**src/rtl/mem_port_arbiter.sv**
```systemverilog
// Arbiter/sequencer for the shared 32-bit memory port (req0 = fetch, req1 = data).
// Ports: clk, rst_n (sync, active-low); per-requester req/addr/wdata/we in,
// done out; shared rdata/err/busy out; memory side mem_sel/mem_valid/
// mem_addr/mem_wdata/mem_we out, mem_ready/mem_rdata in.
// Build option: define ARB_RR_EN for round-robin ties (default: req1 wins).
module mem_port_arbiter #(
  parameter int unsigned TIMEOUT = 15
) (
  input  logic        clk,
  input  logic        rst_n,
  input  logic        req0,
  input  logic        req1,
  input  logic [31:0] addr0,
  input  logic [31:0] addr1,
  input  logic [31:0] wdata0,
  input  logic [31:0] wdata1,
  input  logic        we0,
  input  logic        we1,
  output logic        done0,
  output logic        done1,
  output logic [31:0] rdata,
  output logic        err,
  output logic        busy,
  output logic        mem_sel,
  output logic        mem_valid,
  output logic [31:0] mem_addr,
  output logic [31:0] mem_wdata,
  output logic        mem_we,
  input  logic        mem_ready,
  input  logic [31:0] mem_rdata
);

  typedef enum logic [1:0] {
    IDLE,
    BUSY,
    DONE
  } state_t;

  localparam logic [7:0] TO = 8'(TIMEOUT);

  state_t     state;
  logic [7:0] cnt;
  logic       win;

`ifdef ARB_RR_EN
  logic last;

  // On a tie the requester not granted last time wins.
  always_comb begin
    win = req1;
    if (req0 && req1) win = ~last;
  end
`else
  always_comb begin
    win = req1;
  end
`endif

  always_ff @(posedge clk) begin
    if (!rst_n) begin
      state     <= IDLE;
      cnt       <= '0;
      done0     <= 1'b0;
      done1     <= 1'b0;
      rdata     <= '0;
      err       <= 1'b0;
      busy      <= 1'b0;
      mem_sel   <= 1'b0;
      mem_valid <= 1'b0;
      mem_addr  <= '0;
      mem_wdata <= '0;
      mem_we    <= 1'b0;
`ifdef ARB_RR_EN
      last      <= 1'b1;
`endif
    end else begin
      unique case (state)
        IDLE: begin
          done0 <= 1'b0;
          done1 <= 1'b0;
          err   <= 1'b0;
          if (req0 || req1) begin
            state     <= BUSY;
            cnt       <= '0;
            busy      <= 1'b1;
            mem_valid <= 1'b1;
            mem_sel   <= win;
            mem_addr  <= win ? addr1 : addr0;
            mem_wdata <= win ? wdata1 : wdata0;
            mem_we    <= win ? we1 : we0;
`ifdef ARB_RR_EN
            last      <= win;
`endif
          end
        end
        BUSY: begin
          // Completion beats timeout on the same edge.
          if (mem_ready) begin
            state     <= DONE;
            mem_valid <= 1'b0;
            rdata     <= mem_we ? '0 : mem_rdata;
            err       <= 1'b0;
            done0     <= ~mem_sel;
            done1     <= mem_sel;
          end else if (cnt == TO) begin
            state     <= DONE;
            mem_valid <= 1'b0;
            rdata     <= '0;
            err       <= 1'b1;
            done0     <= ~mem_sel;
            done1     <= mem_sel;
          end else begin
            cnt <= cnt + 8'd1;
          end
        end
        DONE: begin
          state <= IDLE;
          done0 <= 1'b0;
          done1 <= 1'b0;
          err   <= 1'b0;
          busy  <= 1'b0;
        end
        default: state <= IDLE;
      endcase
    end
  end

endmodule

```
**config.mk**
```make
export PLATFORM = ihp-sg13g2
export DESIGN_NAME = mem_port_arbiter
export DESIGN_NICKNAME = d
export VERILOG_FILES = /design/src/rtl/mem_port_arbiter.sv
export SDC_FILE = /design/constraint.sdc
export NUM_CORES = 1
export LEC_CHECK = 0
export ABC_AREA = 1
export BUFFER_PORTS_ARGS = -buffer_cell sg13g2_buf_1
export CAP_MARGIN = 10
export CORE_ASPECT_RATIO = 1.2
export CORE_UTILIZATION = 49
export CTS_CLUSTER_SIZE = 6
export DETAILED_ROUTE_END_ITERATION = 10
export HOLD_SLACK_MARGIN = 0.02
export MAX_ROUTING_LAYER = Metal4
export PLACE_DENSITY_LB_ADDON = 0.1
export RECOVER_POWER = 50
export SYNTH_ARGS = -nofsm -noshare
export SYNTH_HDL_FRONTEND = slang
export SYNTH_SLANG_ARGS = --single-unit
```
**constraint.sdc**
```tcl
create_clock -name clk -period 1.3 [get_ports clk]
set_input_delay 0.13 -clock clk [delete_from_list [all_inputs] [get_ports clk]]
set_output_delay 0.13 -clock clk [all_outputs]
set_load 0.02 [all_outputs]
```
Yosys cells after proc, flatten, opt, wreduce, memory -nomap -nowiden. Cells that the tools add are included.

Register bits after elaboration: 113. Latch bits: 0. Bits in writable memories: 0. ROM bits: 0. Input bits: 167. Output and inout port bits: 103. Word-level logic and storage cells: 63. Memories kept: 0.

$add $sub $neg: 1. $mul: 0. Div/mod/pow operators: 0. Order comparisons: 0. Equality and inequality tests: 7. Shifts and indexed selects: 0. Multiplexer cells: 28. Bitwise logic cells: 1. Reduce and logical (&&, ||, !) cells: 14.

Operators by type and width (number): $mux W32 (5); $mux W8 (3); $pmux W8 S2 (1); $mux W1 (10); $pmux W1 S2 (5); $reduce_and A2 Y1 (5); $add A8 B1 Y8 const B (1); $eq A8 B4 Y1 const B (1); $reduce_bool A2 Y1 (4); $mux W2 (3); $ne A2 B2 Y1 const B (3); $pmux W2 S2 (1); $reduce_and A4 Y1 (1); $ne A3 B3 Y1 const B (1); $reduce_and A3 Y1 (1); $eq A2 B1 Y1 const B (1); $eq A2 B2 Y1 const B (1); $logic_not A2 Y1 (1); $reduce_or A2 Y1 (1); $logic_or A1 B1 Y1 (1); $not A1 Y1 (1).

Depth between registers and ports, before layout. Gate-level depths: netlist of run 1.

Word-level depth: 4. Gate-level depth with buffers: 11. Mapped depth without buffers: 10.

Worst setup path before layout of run 1. Ideal clock, no wire load.

Kind: register -> register. From: reg cnt[0]. To: reg rdata[20]. Library setup time: 128 ps. Data arrival time: 919 ps. Data required time: 1172 ps. Path slack: 253 ps. Stages on the path, launching flop included: 11. Path buffers: 2. Period minus slack after synthesis: 1047 ps. Cells stage by stage: dfrbpq_1 nand2_2 nor3_2 nand2_2 nand2_2 nand2_2 buf_8 inv_16 buf_16 nor2_1 nor3_2.

Cells in the longest elaborated chain, start to end: 3.

Ends and longest elaborated chain: from (decl) (line 42) `logic [7:0] cnt;`; from (signal assigned) (line 113) `cnt <= cnt + 8'd1;`; $eq A8 B4 Y1 (line 105) `end else if (cnt == TO) begin`; $reduce_bool A2 Y1 (no source line); $reduce_and A2 Y1 (no source line); to (signal assigned) (line 101) `rdata <= mem_we ? '0 : mem_rdata;`; to (decl) (line 21) `output logic [31:0] rdata,`.

Every way passes these cells. A chain may end at the register's enable or synchronous reset.

Final worst setup path of run 1.
From: reg cnt[4]. To: reg rdata[10].

Same word-level chain as after synthesis.

==> impl_metrics.toml, run 1 <==
[run_status]
status = "finished with violations"
violations = "fanout limit, setup timing"

[global_route]
overflow = 0
grt_max_degree = 17
antenna_found_initial = 0
first_global_vias = 6417
grt_pass1_wl_um = 45390
grtUsageTotal = 0.1749

[placed_design]
place.gp.congestion = 0.7999
dpl_cell_area_mm2 = 0.01317
hpwl_um = 21280
port_buffers = 269
place_inst = 1030

[timing]
setup_slack_ns = -0.04280
setup_tns_ns = -0.04280
fmax_ghz = 0.7447
drv_fanout = 1
slew_violations = 0
hold_viol = 0
finalCritPeriodShare = 1.033
slew_headroom = 0.8735
tightest_slew_ns = 0.3172
fin_skew_ns = 0.009707
fin_crit_ns = 1.343
setup_viol = 1

[power]
irDropWorstVdd_mv = 7.345
intPower_uw = 9568
switching_share = 0.2130
power.switching_uw = 2590
p_clk_frac = 0.424
comb_power_share = 0.138
p_per_area_mw_per_mm2 = 729.7
seqPwrFrac = 0.438
leakagePower_uw = 0.3939

[layout]
multi_input_area_mm2 = 0.003990
layout-drive-gt1-share = 0.09264
finalInstanceArea_mm2 = 0.01666
regArea_mm2 = 0.005536
area_growth_syn_to_layout_pct = 61.78
final_common_cell = "buf_1"
layout_common_cells = "buf_1 (341), a21oi_1 (175), dlygate4sd3_1 (115)"
fin_nets = 1363
fin_util = 0.8145
n_fill_cell = 765
instances_no_fill = 1209
antennaDiodeCount = 0

[synthesis]
synth_top_area_cell = "dfrbpq_1"
ys_types = 21
synth_cells = 608
ys_warn_count = 1
avgSynthCellArea_um2 = 16.94
ys_ff_latch = 113
synth_top_area_frac = 0.5374
synth_area_mm2 = 0.01030
synth-seq-area-share = 0.5374
yosys-top-cells-area = "dfrbpq_1 (54%), a21oi_1 (16%), o21ai_1 (6.1%), nor2b_1 (6.0%), nor3_2 (4.6%)"

[cts]
htreeDepth = 5
cts-root-buf = "buf_8"
clk_latency_ns = 0.37
clk_path_buf_depth = 3
clock_sinks = 113
cts_tree = "done"
cts_setup_buffers = 0
clk_pin_slew_worst_paths_ns = 0.03
cts_buffers = 49

[worst_setup_path]
cp_max_fo = 8
crit_path_end_kind = "flip-flop"
worstPathArrival_ns = 1.54
worstSetupPathType = "flip-flop to flip-flop"
worstPathRequired_ns = 1.50
rr_worst_depth = 12
start_kind = "flip-flop"

[floorplan]
nWellTaps = 0
core_mm2 = 0.02046
rows = 41
die_area_mm2 = 0.03244
start_util = 0.5035
dieHeight_um = 193.8
io_pins = 270
die_w_um = 167.4

[routing]
metal3_length_um = 11890
route.detailed.drc = 0
wl_per_cell_um = 25.70
wl_metal4_um = 1723
ant_nets = 0
drtIter0Drc = 365
drt-metal2-wl_um = 17460
vias = 6526
routed_via_density = 5.398
firstDrtPassIters = 4
wirelength_um = 31080

[hold_path]
min_path_type = "input port to flip-flop"
hold_depth = 3

[run]
maxCapViolCount = 0
## routing by layer
metal / track usage / share of wire
Metal3: 0.1655 / 0.38
Metal4: 0.008661 / 0.055
Metal5: - / 0
Metal2: 0.3541 / 0.56
## layout make-up
cell class                      instances  share of cell area
Multi-Input combinational cell        425              0.2394
Tie cell                              113             0.04922
Clock inverter                         15            0.004900
Clock buffer                           49             0.09027
Inverter                               18            0.007731
Timing Repair Buffer                  476              0.2762
Sequential cell                       113              0.3322
## synth_stat cells
cell type and count:
nand2_2 8, nand4_1 2, nand3_1 5, inv_16 1, inv_1 16, nand2_1 21, buf_16 3, inv_2 1
nand2b_1 3, nor3_1 4, nor2b_1 68, nor2_1 39, nor2_2 1, buf_1 28, a21oi_1 176, buf_8 9
tiehi 1, o21ai_1 69, nor3_2 29, dfrbpq_1 113, buf_2 11
## final timing paths
| path | start | slack [ns] | endpoint |
|---|---|---|---|
| hold reg to reg | cnt[1]$_SDFFE_PN0P_ | 0.29 | cnt[1]$_SDFFE_PN0P_ |
| setup / recovery | cnt[4]$_SDFFE_PN0P_ | -0.04 | rdata[10]$_SDFFE_PN0P_ |
| setup reg to reg | cnt[4]$_SDFFE_PN0P_ | -0.04 | rdata[10]$_SDFFE_PN0P_ |
| hold / removal | addr1[20] | 0.02 | mem_addr[20]$_SDFFE_PN0P_ |
## critical path, cell delays in order, from the launching register on
cell and delay [ns]:
dfrbpq_1 0.19, inv_1 0.05, nand2_1 0.08, nor2_2 0.09
nand2_2 0.08, nand2_2 0.05, nand2_2 0.06, buf_4 0.11
inv_16 0.03, buf_2 0.08, buf_4 0.11, nor2_1 0.06
nor3_2 0.18
## state kept, by name (all words and copies together), names as in the netlist
register	count
mem_wdata	32
err	1
done0	1
rdata	32
mem_addr	32
mem_we	1
state	2
cnt	8
done1	1
mem_valid	1
mem_sel	1
busy	1
## kinds of logic after synthesis
kind of cell           after synthesis  share of synthesized area
AO/OA/AOI/OAI                      245                     0.2158
AND/OR/NAND/NOR                    180                     0.1703
flip-flops                         113                     0.5374
buffers and inverters               69                    0.07574
other                                1                  0.0007046
## per-stage QoR
step | hold slack (ns) | power (uW) | worst slack [ns]
detailed placement | 0.2912 | 6731 | -0.04934
global placement | 0.2829 | 6688 | 0.1355
global route | 0.02763 | 12540 | -0.1251
CTS | 0.02029 | 12070 | 0.06254
finish | 0.02117 | 12160 | -0.04280
floorplan | 0.2497 | 6244 | 0.2528
## timing repair
item / 4_1_cts / 5_1_grt
endpoints found under the setup margin: 8 / 17
hold endpoints to repair: 88 / 0
pin swaps: 0 / 1
hold buffers: 115 / 0
resized for setup: 2 / 8
## power groups by stage
stage | combinational [uW] | clock (uW) | sequential, uW
after floorplan | 726 | 0 | 5520
after global placement | 1350 | 0 | 5340
after detailed placement | 1380 | 0 | 5350
after CTS | 1620 | 5130 | 5320
after global routing | 1820 | 5370 | 5350
final | 1680 | 5150 | 5320
(Power assumes the default switching activity.)
==> run 2, diff against run 1 <==
Settings changed: HOLD_SLACK_MARGIN 0.02 to 0.15.
==> run 2 against run 1 <==
Sequential cell count is the same. Highest routed layer unchanged. Sequential power is essentially flat. The flow still finishes with violations (fanout limit, setup timing). Critical path type unchanged. Sequential share of layout area shrank 1.5 points. Via count grew 6.6%.
==> impl_metrics.toml, run 2 (same netlist as run 1, synthesis figures left out) <==
[worst_setup_path]
critical-path-top-delay-family = "simple AND/OR/NAND/NOR gates"
worstSetupPathType = "flip-flop to flip-flop"
cp_max_fo = 8
worst-path-stages = 12
endpoint = "rdata[10]$_SDFFE_PN0P_"
r2r-start = "cnt[4]$_SDFFE_PN0P_"
worstPathArrival_ns = 1.55
start_kind = "flip-flop"
path_buf_inv = 5
crit_slowest_cell = "dfrbpq_1"
rr_worst_depth = 12
path_cells = "inv_1 > nand2_2 > nor2_2 > nand2_2 > nand2_2 > nand2_2 > buf_4 > inv_16 > buf_2 > buf_4 > nor2_1 > nor3_2"
timing.critical_path.mode_cell = "nand2_2"
slowest_delay_ns = 0.20
r2r-end = "rdata[10]$_SDFFE_PN0P_"
reg2reg_slack_ns = -0.05
worstPathRequired_ns = 1.50
crit_start = "cnt[4]$_SDFFE_PN0P_"
crit_path_end_kind = "flip-flop"

[global_route]
grtUsageTotal = 0.1908
antenna_found_initial = 0
grt_pass1_wl_um = 49410
first_global_vias = 6743
grt_max_degree = 17
overflow = 0

[cts]
htreeDepth = 5
clk_path_buf_depth = 3
cts_buffers = 49
clk_pin_slew_worst_paths_ns = 0.03
cts_tree = "done"
clock_sinks = 113
clk_latency_ns = 0.37
cts-root-buf = "buf_8"
cts_setup_buffers = 0

[layout]
layout_common_cells = "buf_1 (338), a21oi_1 (175), dlygate4sd3_1 (164)"
area_growth_syn_to_layout_pct = 69.63
instances_no_fill = 1258
layout-drive-gt1-share = 0.09221
antennaDiodeCount = 0
n_fill_cell = 651
fin_nets = 1412
final_common_cell = "buf_1"
largestRegisters = "mem_addr: 32 flops, mem_wdata: 32 flops, rdata: 32 flops"

[routing]
ant_nets = 0
vias = 6958
wirelength_um = 33660
drtIter0Drc = 484
routed_via_density = 5.531
firstDrtPassIters = 5
wl_per_cell_um = 26.76
route.detailed.drc = 0

[timing]
tightest_slew_ns = 0.3250
fmax_ghz = 0.7411
fin_skew_ns = 0.008837
setup_viol = 1
setup_slack_ns = -0.04941
slew_violations = 0
drv_fanout = 1
slew_headroom = 0.8704
finalCritPeriodShare = 1.038
fin_crit_ns = 1.349
setup_tns_ns = -0.04941
hold_viol = 0

[floorplan]
die_w_um = 167.4
start_util = 0.5035
dieHeight_um = 193.8
io_pins = 270
rows = 41
die_area_mm2 = 0.03244
nWellTaps = 0
core_mm2 = 0.02046

[run_status]
violations = "fanout limit, setup timing"
status = "finished with violations"

[power]
p_per_area_mw_per_mm2 = 705.3
irDropWorstVdd_mv = 14.49
power_uw = 12320
leakagePower_uw = 0.3718

[hold_path]
min_path_type = "input port to flip-flop"

[placed_design]
place_worst_setup_slack_ns = -0.04934
port_buffers = 269
place_inst = 1030
hpwl_um = 21280
place.gp.congestion = 0.7999

[run]
maxCapViolCount = 0
[run 2: changes by cell type in the layout (fill, tap and decap cells not counted)]
cell	previous run	this run
nand2_2	8	9
nand2_1	21	20
dlygate4sd3_1	115	164
buf_2	14	17
buf_1	341	338
[run 2: power by group]
part	switching [uW]	internal, uW
Combinational	1010	824
Sequential	149	5180
Clock	1490	3670
Total	2640	9680
[run 2: worst min path at each step]
| stage | end | slack, ns | start | depth (start not counted) |
|---|---|---|---|---|
| global placement | cnt[1]$_SDFFE_PN0P_ | 0.28 | cnt[1]$_SDFFE_PN0P_ | 2 |
| CTS | mem_sel$_SDFFE_PN0P_ | 0.17 | rst_n | 3 |
| global route | mem_sel$_SDFFE_PN0P_ | 0.20 | rst_n | 3 |
| floorplan | rdata[0]$_SDFFE_PN0P_ | 0.25 | mem_rdata[0] | 2 |
| finish | mem_sel$_SDFFE_PN0P_ | 0.17 | rst_n | 3 |
| detailed placement | cnt[1]$_SDFFE_PN0P_ | 0.29 | cnt[1]$_SDFFE_PN0P_ | 2 |
[run 2: layer usage]
metal   vias to the layer above  track usage  part of all wire  wire length, um
Metal3                      343       0.1699              0.37            12390
Metal4                        0      0.01097             0.073             2443
Metal1                     3367            -                 -                -
Metal2                     3248       0.3991              0.56            18830
Metal5                        -            -                 0                0
[run 2: repair_timing]
| action | in CTS | in global routing |
|---|---|---|
| endpoints found under the hold margin | 100 | 0 |
| gates resized for setup | 2 | 12 |
| hold buffers | 164 | 0 |
| endpoints found under the setup margin | 8 | 26 |
| pin swaps | 0 | 1 |
[run 2: layout make-up]
| type | instances | area [um^2] | share of cell area |
|---|---|---|---|
| clock buffers | 49 | 1504 | 0.08609 |
| repair buffers | 525 | 5409 | 0.3096 |
| multi-input cells | 425 | 3993 | 0.2286 |
| inverters | 18 | 128.8 | 0.007373 |
| flip-flops and latches | 113 | 5536 | 0.3168 |
| clock inverters | 15 | 81.65 | 0.004673 |
| tie cells | 113 | 820.1 | 0.04694 |
[run 2: worst min-delay path, delay by kind of cell]
| family | cells | cell delay [ns] |
|---|---|---|
| buffers and inverters | 1 | 0.17 |
| AND/OR/NAND/NOR | 1 | 0.14 |
| AO/OA/AOI/OAI | 1 | 0.07 |
[run 2: metrics by stage]
step	util	hold WS (ns)	cell area (um^2)
after floorplan	-	0.2497	11110
after global placement	0.6430	0.2829	13150
after detailed placement	0.6437	0.2912	13170
after CTS	0.8523	0.1665	17440
after global routing	0.8541	0.1977	17470
final	0.8541	0.1740	17470
==> run 3, diff against run 2 <==
Settings changed: CORE_ASPECT_RATIO 1.2 to not set, GPL_TIMING_DRIVEN set to 0.
==> run 3 against run 2 <==
Sequential cell count stayed put. Non-clock buffer count up 9. Largest power group unchanged. Clock-buffer cell count unchanged. Die area fell by 0.13%. Sequential share of layout area decreased by 0.50 points. Via count increased by 3.3%. The flow finishes with violations (fanout limit). Final cell count rose by 0.72%. Routed wire length is 9.5% higher. Clock power about the same.
==> impl_metrics.toml, run 3 (same netlist as run 1, synthesis figures left out) <==
[floorplan]
core_mm2 = 0.02021
die_w_um = 180.0
die_area_mm2 = 0.03239
dieHeight_um = 180.0
start_util = 0.5097
rows = 37
io_pins = 270
nWellTaps = 0

[worst_setup_path]
timing.critical_path.mode_cell = "buf_1"
worstPathRequired_ns = 1.53
r2r-start = "state[1]$_SDFFE_PN0P_"
crit_slowest_cell = "dlygate4sd3_1"
crit_path_end_kind = "flip-flop"
worstPathArrival_ns = 1.49
path_buf_inv = 6
critical-path-top-delay-family = "buffers and inverters"
worstSetupPathType = "input port to flip-flop"
cp_max_fo = 8
reg2reg_slack_ns = 0.07
slowest_delay_ns = 0.41
path_cells = "buf_2 > buf_1 > buf_4 > buf_1 > buf_1 > a21oi_1 > dlygate4sd3_1 > a21oi_1"
r2r-end = "mem_wdata[16]$_SDFFE_PN0P_"
start_kind = "input port"
rr_worst_depth = 9

[layout]
largestRegisters = "mem_addr: 32 flops, mem_wdata: 32 flops, rdata: 32 flops"
n_fill_cell = 599
final_common_cell = "buf_1"
antennaDiodeCount = 0
layout_common_cells = "buf_1 (330), a21oi_1 (174), dlygate4sd3_1 (164)"
layout-drive-gt1-share = 0.1050
fin_nets = 1421
area_growth_syn_to_layout_pct = 72.43
fin_util = 0.8790

[timing]
tightest_slew_ns = 0.2668
drv_fanout = 1
fin_skew_ns = 0.005321
setup_viol = 0
slew_headroom = 0.8936
finalCritPeriodShare = 0.9748
setup_tns_ns = 0
fmax_ghz = 0.7891
hold_viol = 0
fin_crit_ns = 1.267
slew_violations = 0

[routing]
wl_per_cell_um = 29.10
wirelength_um = 36870
ant_nets = 0
drtIter0Drc = 575
wl_metal4_um = 3917
vias = 7187
route.detailed.drc = 0
drt-metal2-wl_um = 19140
routed_via_density = 5.672
firstDrtPassIters = 5
metal3_length_um = 13810

[placed_design]
hpwl_um = 21800
port_buffers = 267
place.gp.congestion = 0.7401

[power]
irDropWorstVdd_mv = 8.541
p_per_area_mw_per_mm2 = 700.1
leakagePower_uw = 0.3486

[hold_path]
hold_end = "mem_valid$_SDFFE_PN0P_"
hp-start = "req0"
hold_depth = 6
min_path_type = "input port to flip-flop"

[global_route]
grt_max_degree = 17
antenna_found_initial = 0
grt_pass1_wl_um = 53470
grtUsageTotal = 0.2062
overflow = 0
first_global_vias = 7155

[run]
maxCapViolCount = 0

[cts]
cts_tree = "done"
cts-root-buf = "buf_8"
clk_path_buf_depth = 3
htreeDepth = 5
cts_buffers = 49
clk_pin_slew_worst_paths_ns = 0.02
clock_sinks = 113
clk_latency_ns = 0.36

[run_status]
violations = "fanout limit"
status = "finished with violations"
[run 3: cell count changes in the layout (fill, tap and decap cells not counted), sizes merged]
cell  previous run  this run
buf            410       419
[run 3: stage by stage]
step	total power (uW)	setup slack [ns]	hold slack (ns)	area, um^2	instances
after floorplan	6244	0.2528	0.2497	11110	720
after global placement	6744	0.1234	0.2825	13050	987
after detailed placement	6825	-0.3309	0.2849	13410	1036
after CTS	12260	0.01306	0.1723	17700	1266
after global routing	12790	-0.009792	0.1629	17760	1267
final	12440	0.03271	0.1527	17760	1267
[run 3: how the worst max path moves through the flow]
stage | slack [ns] | cells past startpoint | startpoint | to
2_1_floorplan | 0.25 | 10 | cnt[0]$_SDFFE_PN0P_ | rdata[20]$_SDFFE_PN0P_
3_3_place_gp | 0.12 | 9 | cnt[0]$_SDFFE_PN0P_ | rdata[26]$_SDFFE_PN0P_
3_5_place_dp | -0.33 | 11 | req1 | mem_wdata[12]$_SDFFE_PN0P_
4_1_cts | 0.01 | 9 | state[1]$_SDFFE_PN0P_ | mem_wdata[12]$_SDFFE_PN0P_
5_1_grt | -0.01 | 9 | state[1]$_SDFFE_PN0P_ | mem_wdata[16]$_SDFFE_PN0P_
6_report | 0.03 | 8 | req1 | mem_wdata[27]$_SDFFE_PN0P_
[run 3: repair_timing]
action,4_1_cts,5_1_grt
pin swaps,2,1
gates resized for setup,11,14
setup endpoints to repair,77,75
setup buffers,2,1
hold endpoints to repair,105,0
hold buffers,164,0
cloned,0,0
[run 3: report_power, final]
group | internal [uW] | switching, uW | total [uW]
Sequential | 5180 | 139 | 5320
Combinational | 878 | 1070 | 1950
Clock | 3670 | 1490 | 5160
[run 3: worst min-delay path, cell delays in order]
cell	delay (ns)
buf_1	0.05
inv_1	0.04
a21oi_2	0.09
o21ai_1	0.07
nand2_1	0.04
a21oi_1	0.06
[run 3: layout make-up]
class,count,area [um^2],share of cell area
clock buffers,49,1504,0.08469
flip-flops and latches,113,5538,0.3118
multi-input cells,425,3992,0.2247
tie cells,113,820.1,0.04617
plain buffers,51,651.4,0.03667
clock inverters,15,81.65,0.004597
repair buffers,483,5046,0.2841
inverters,18,128.8,0.007253
[run 3: per-layer routing]
| metal | track usage | part of all wire |
|---|---|---|
| Metal2 | 0.4001 | 0.52 |
| Metal3 | 0.1951 | 0.37 |
| Metal4 | 0.02642 | 0.11 |
| Metal5 | - | 0 |
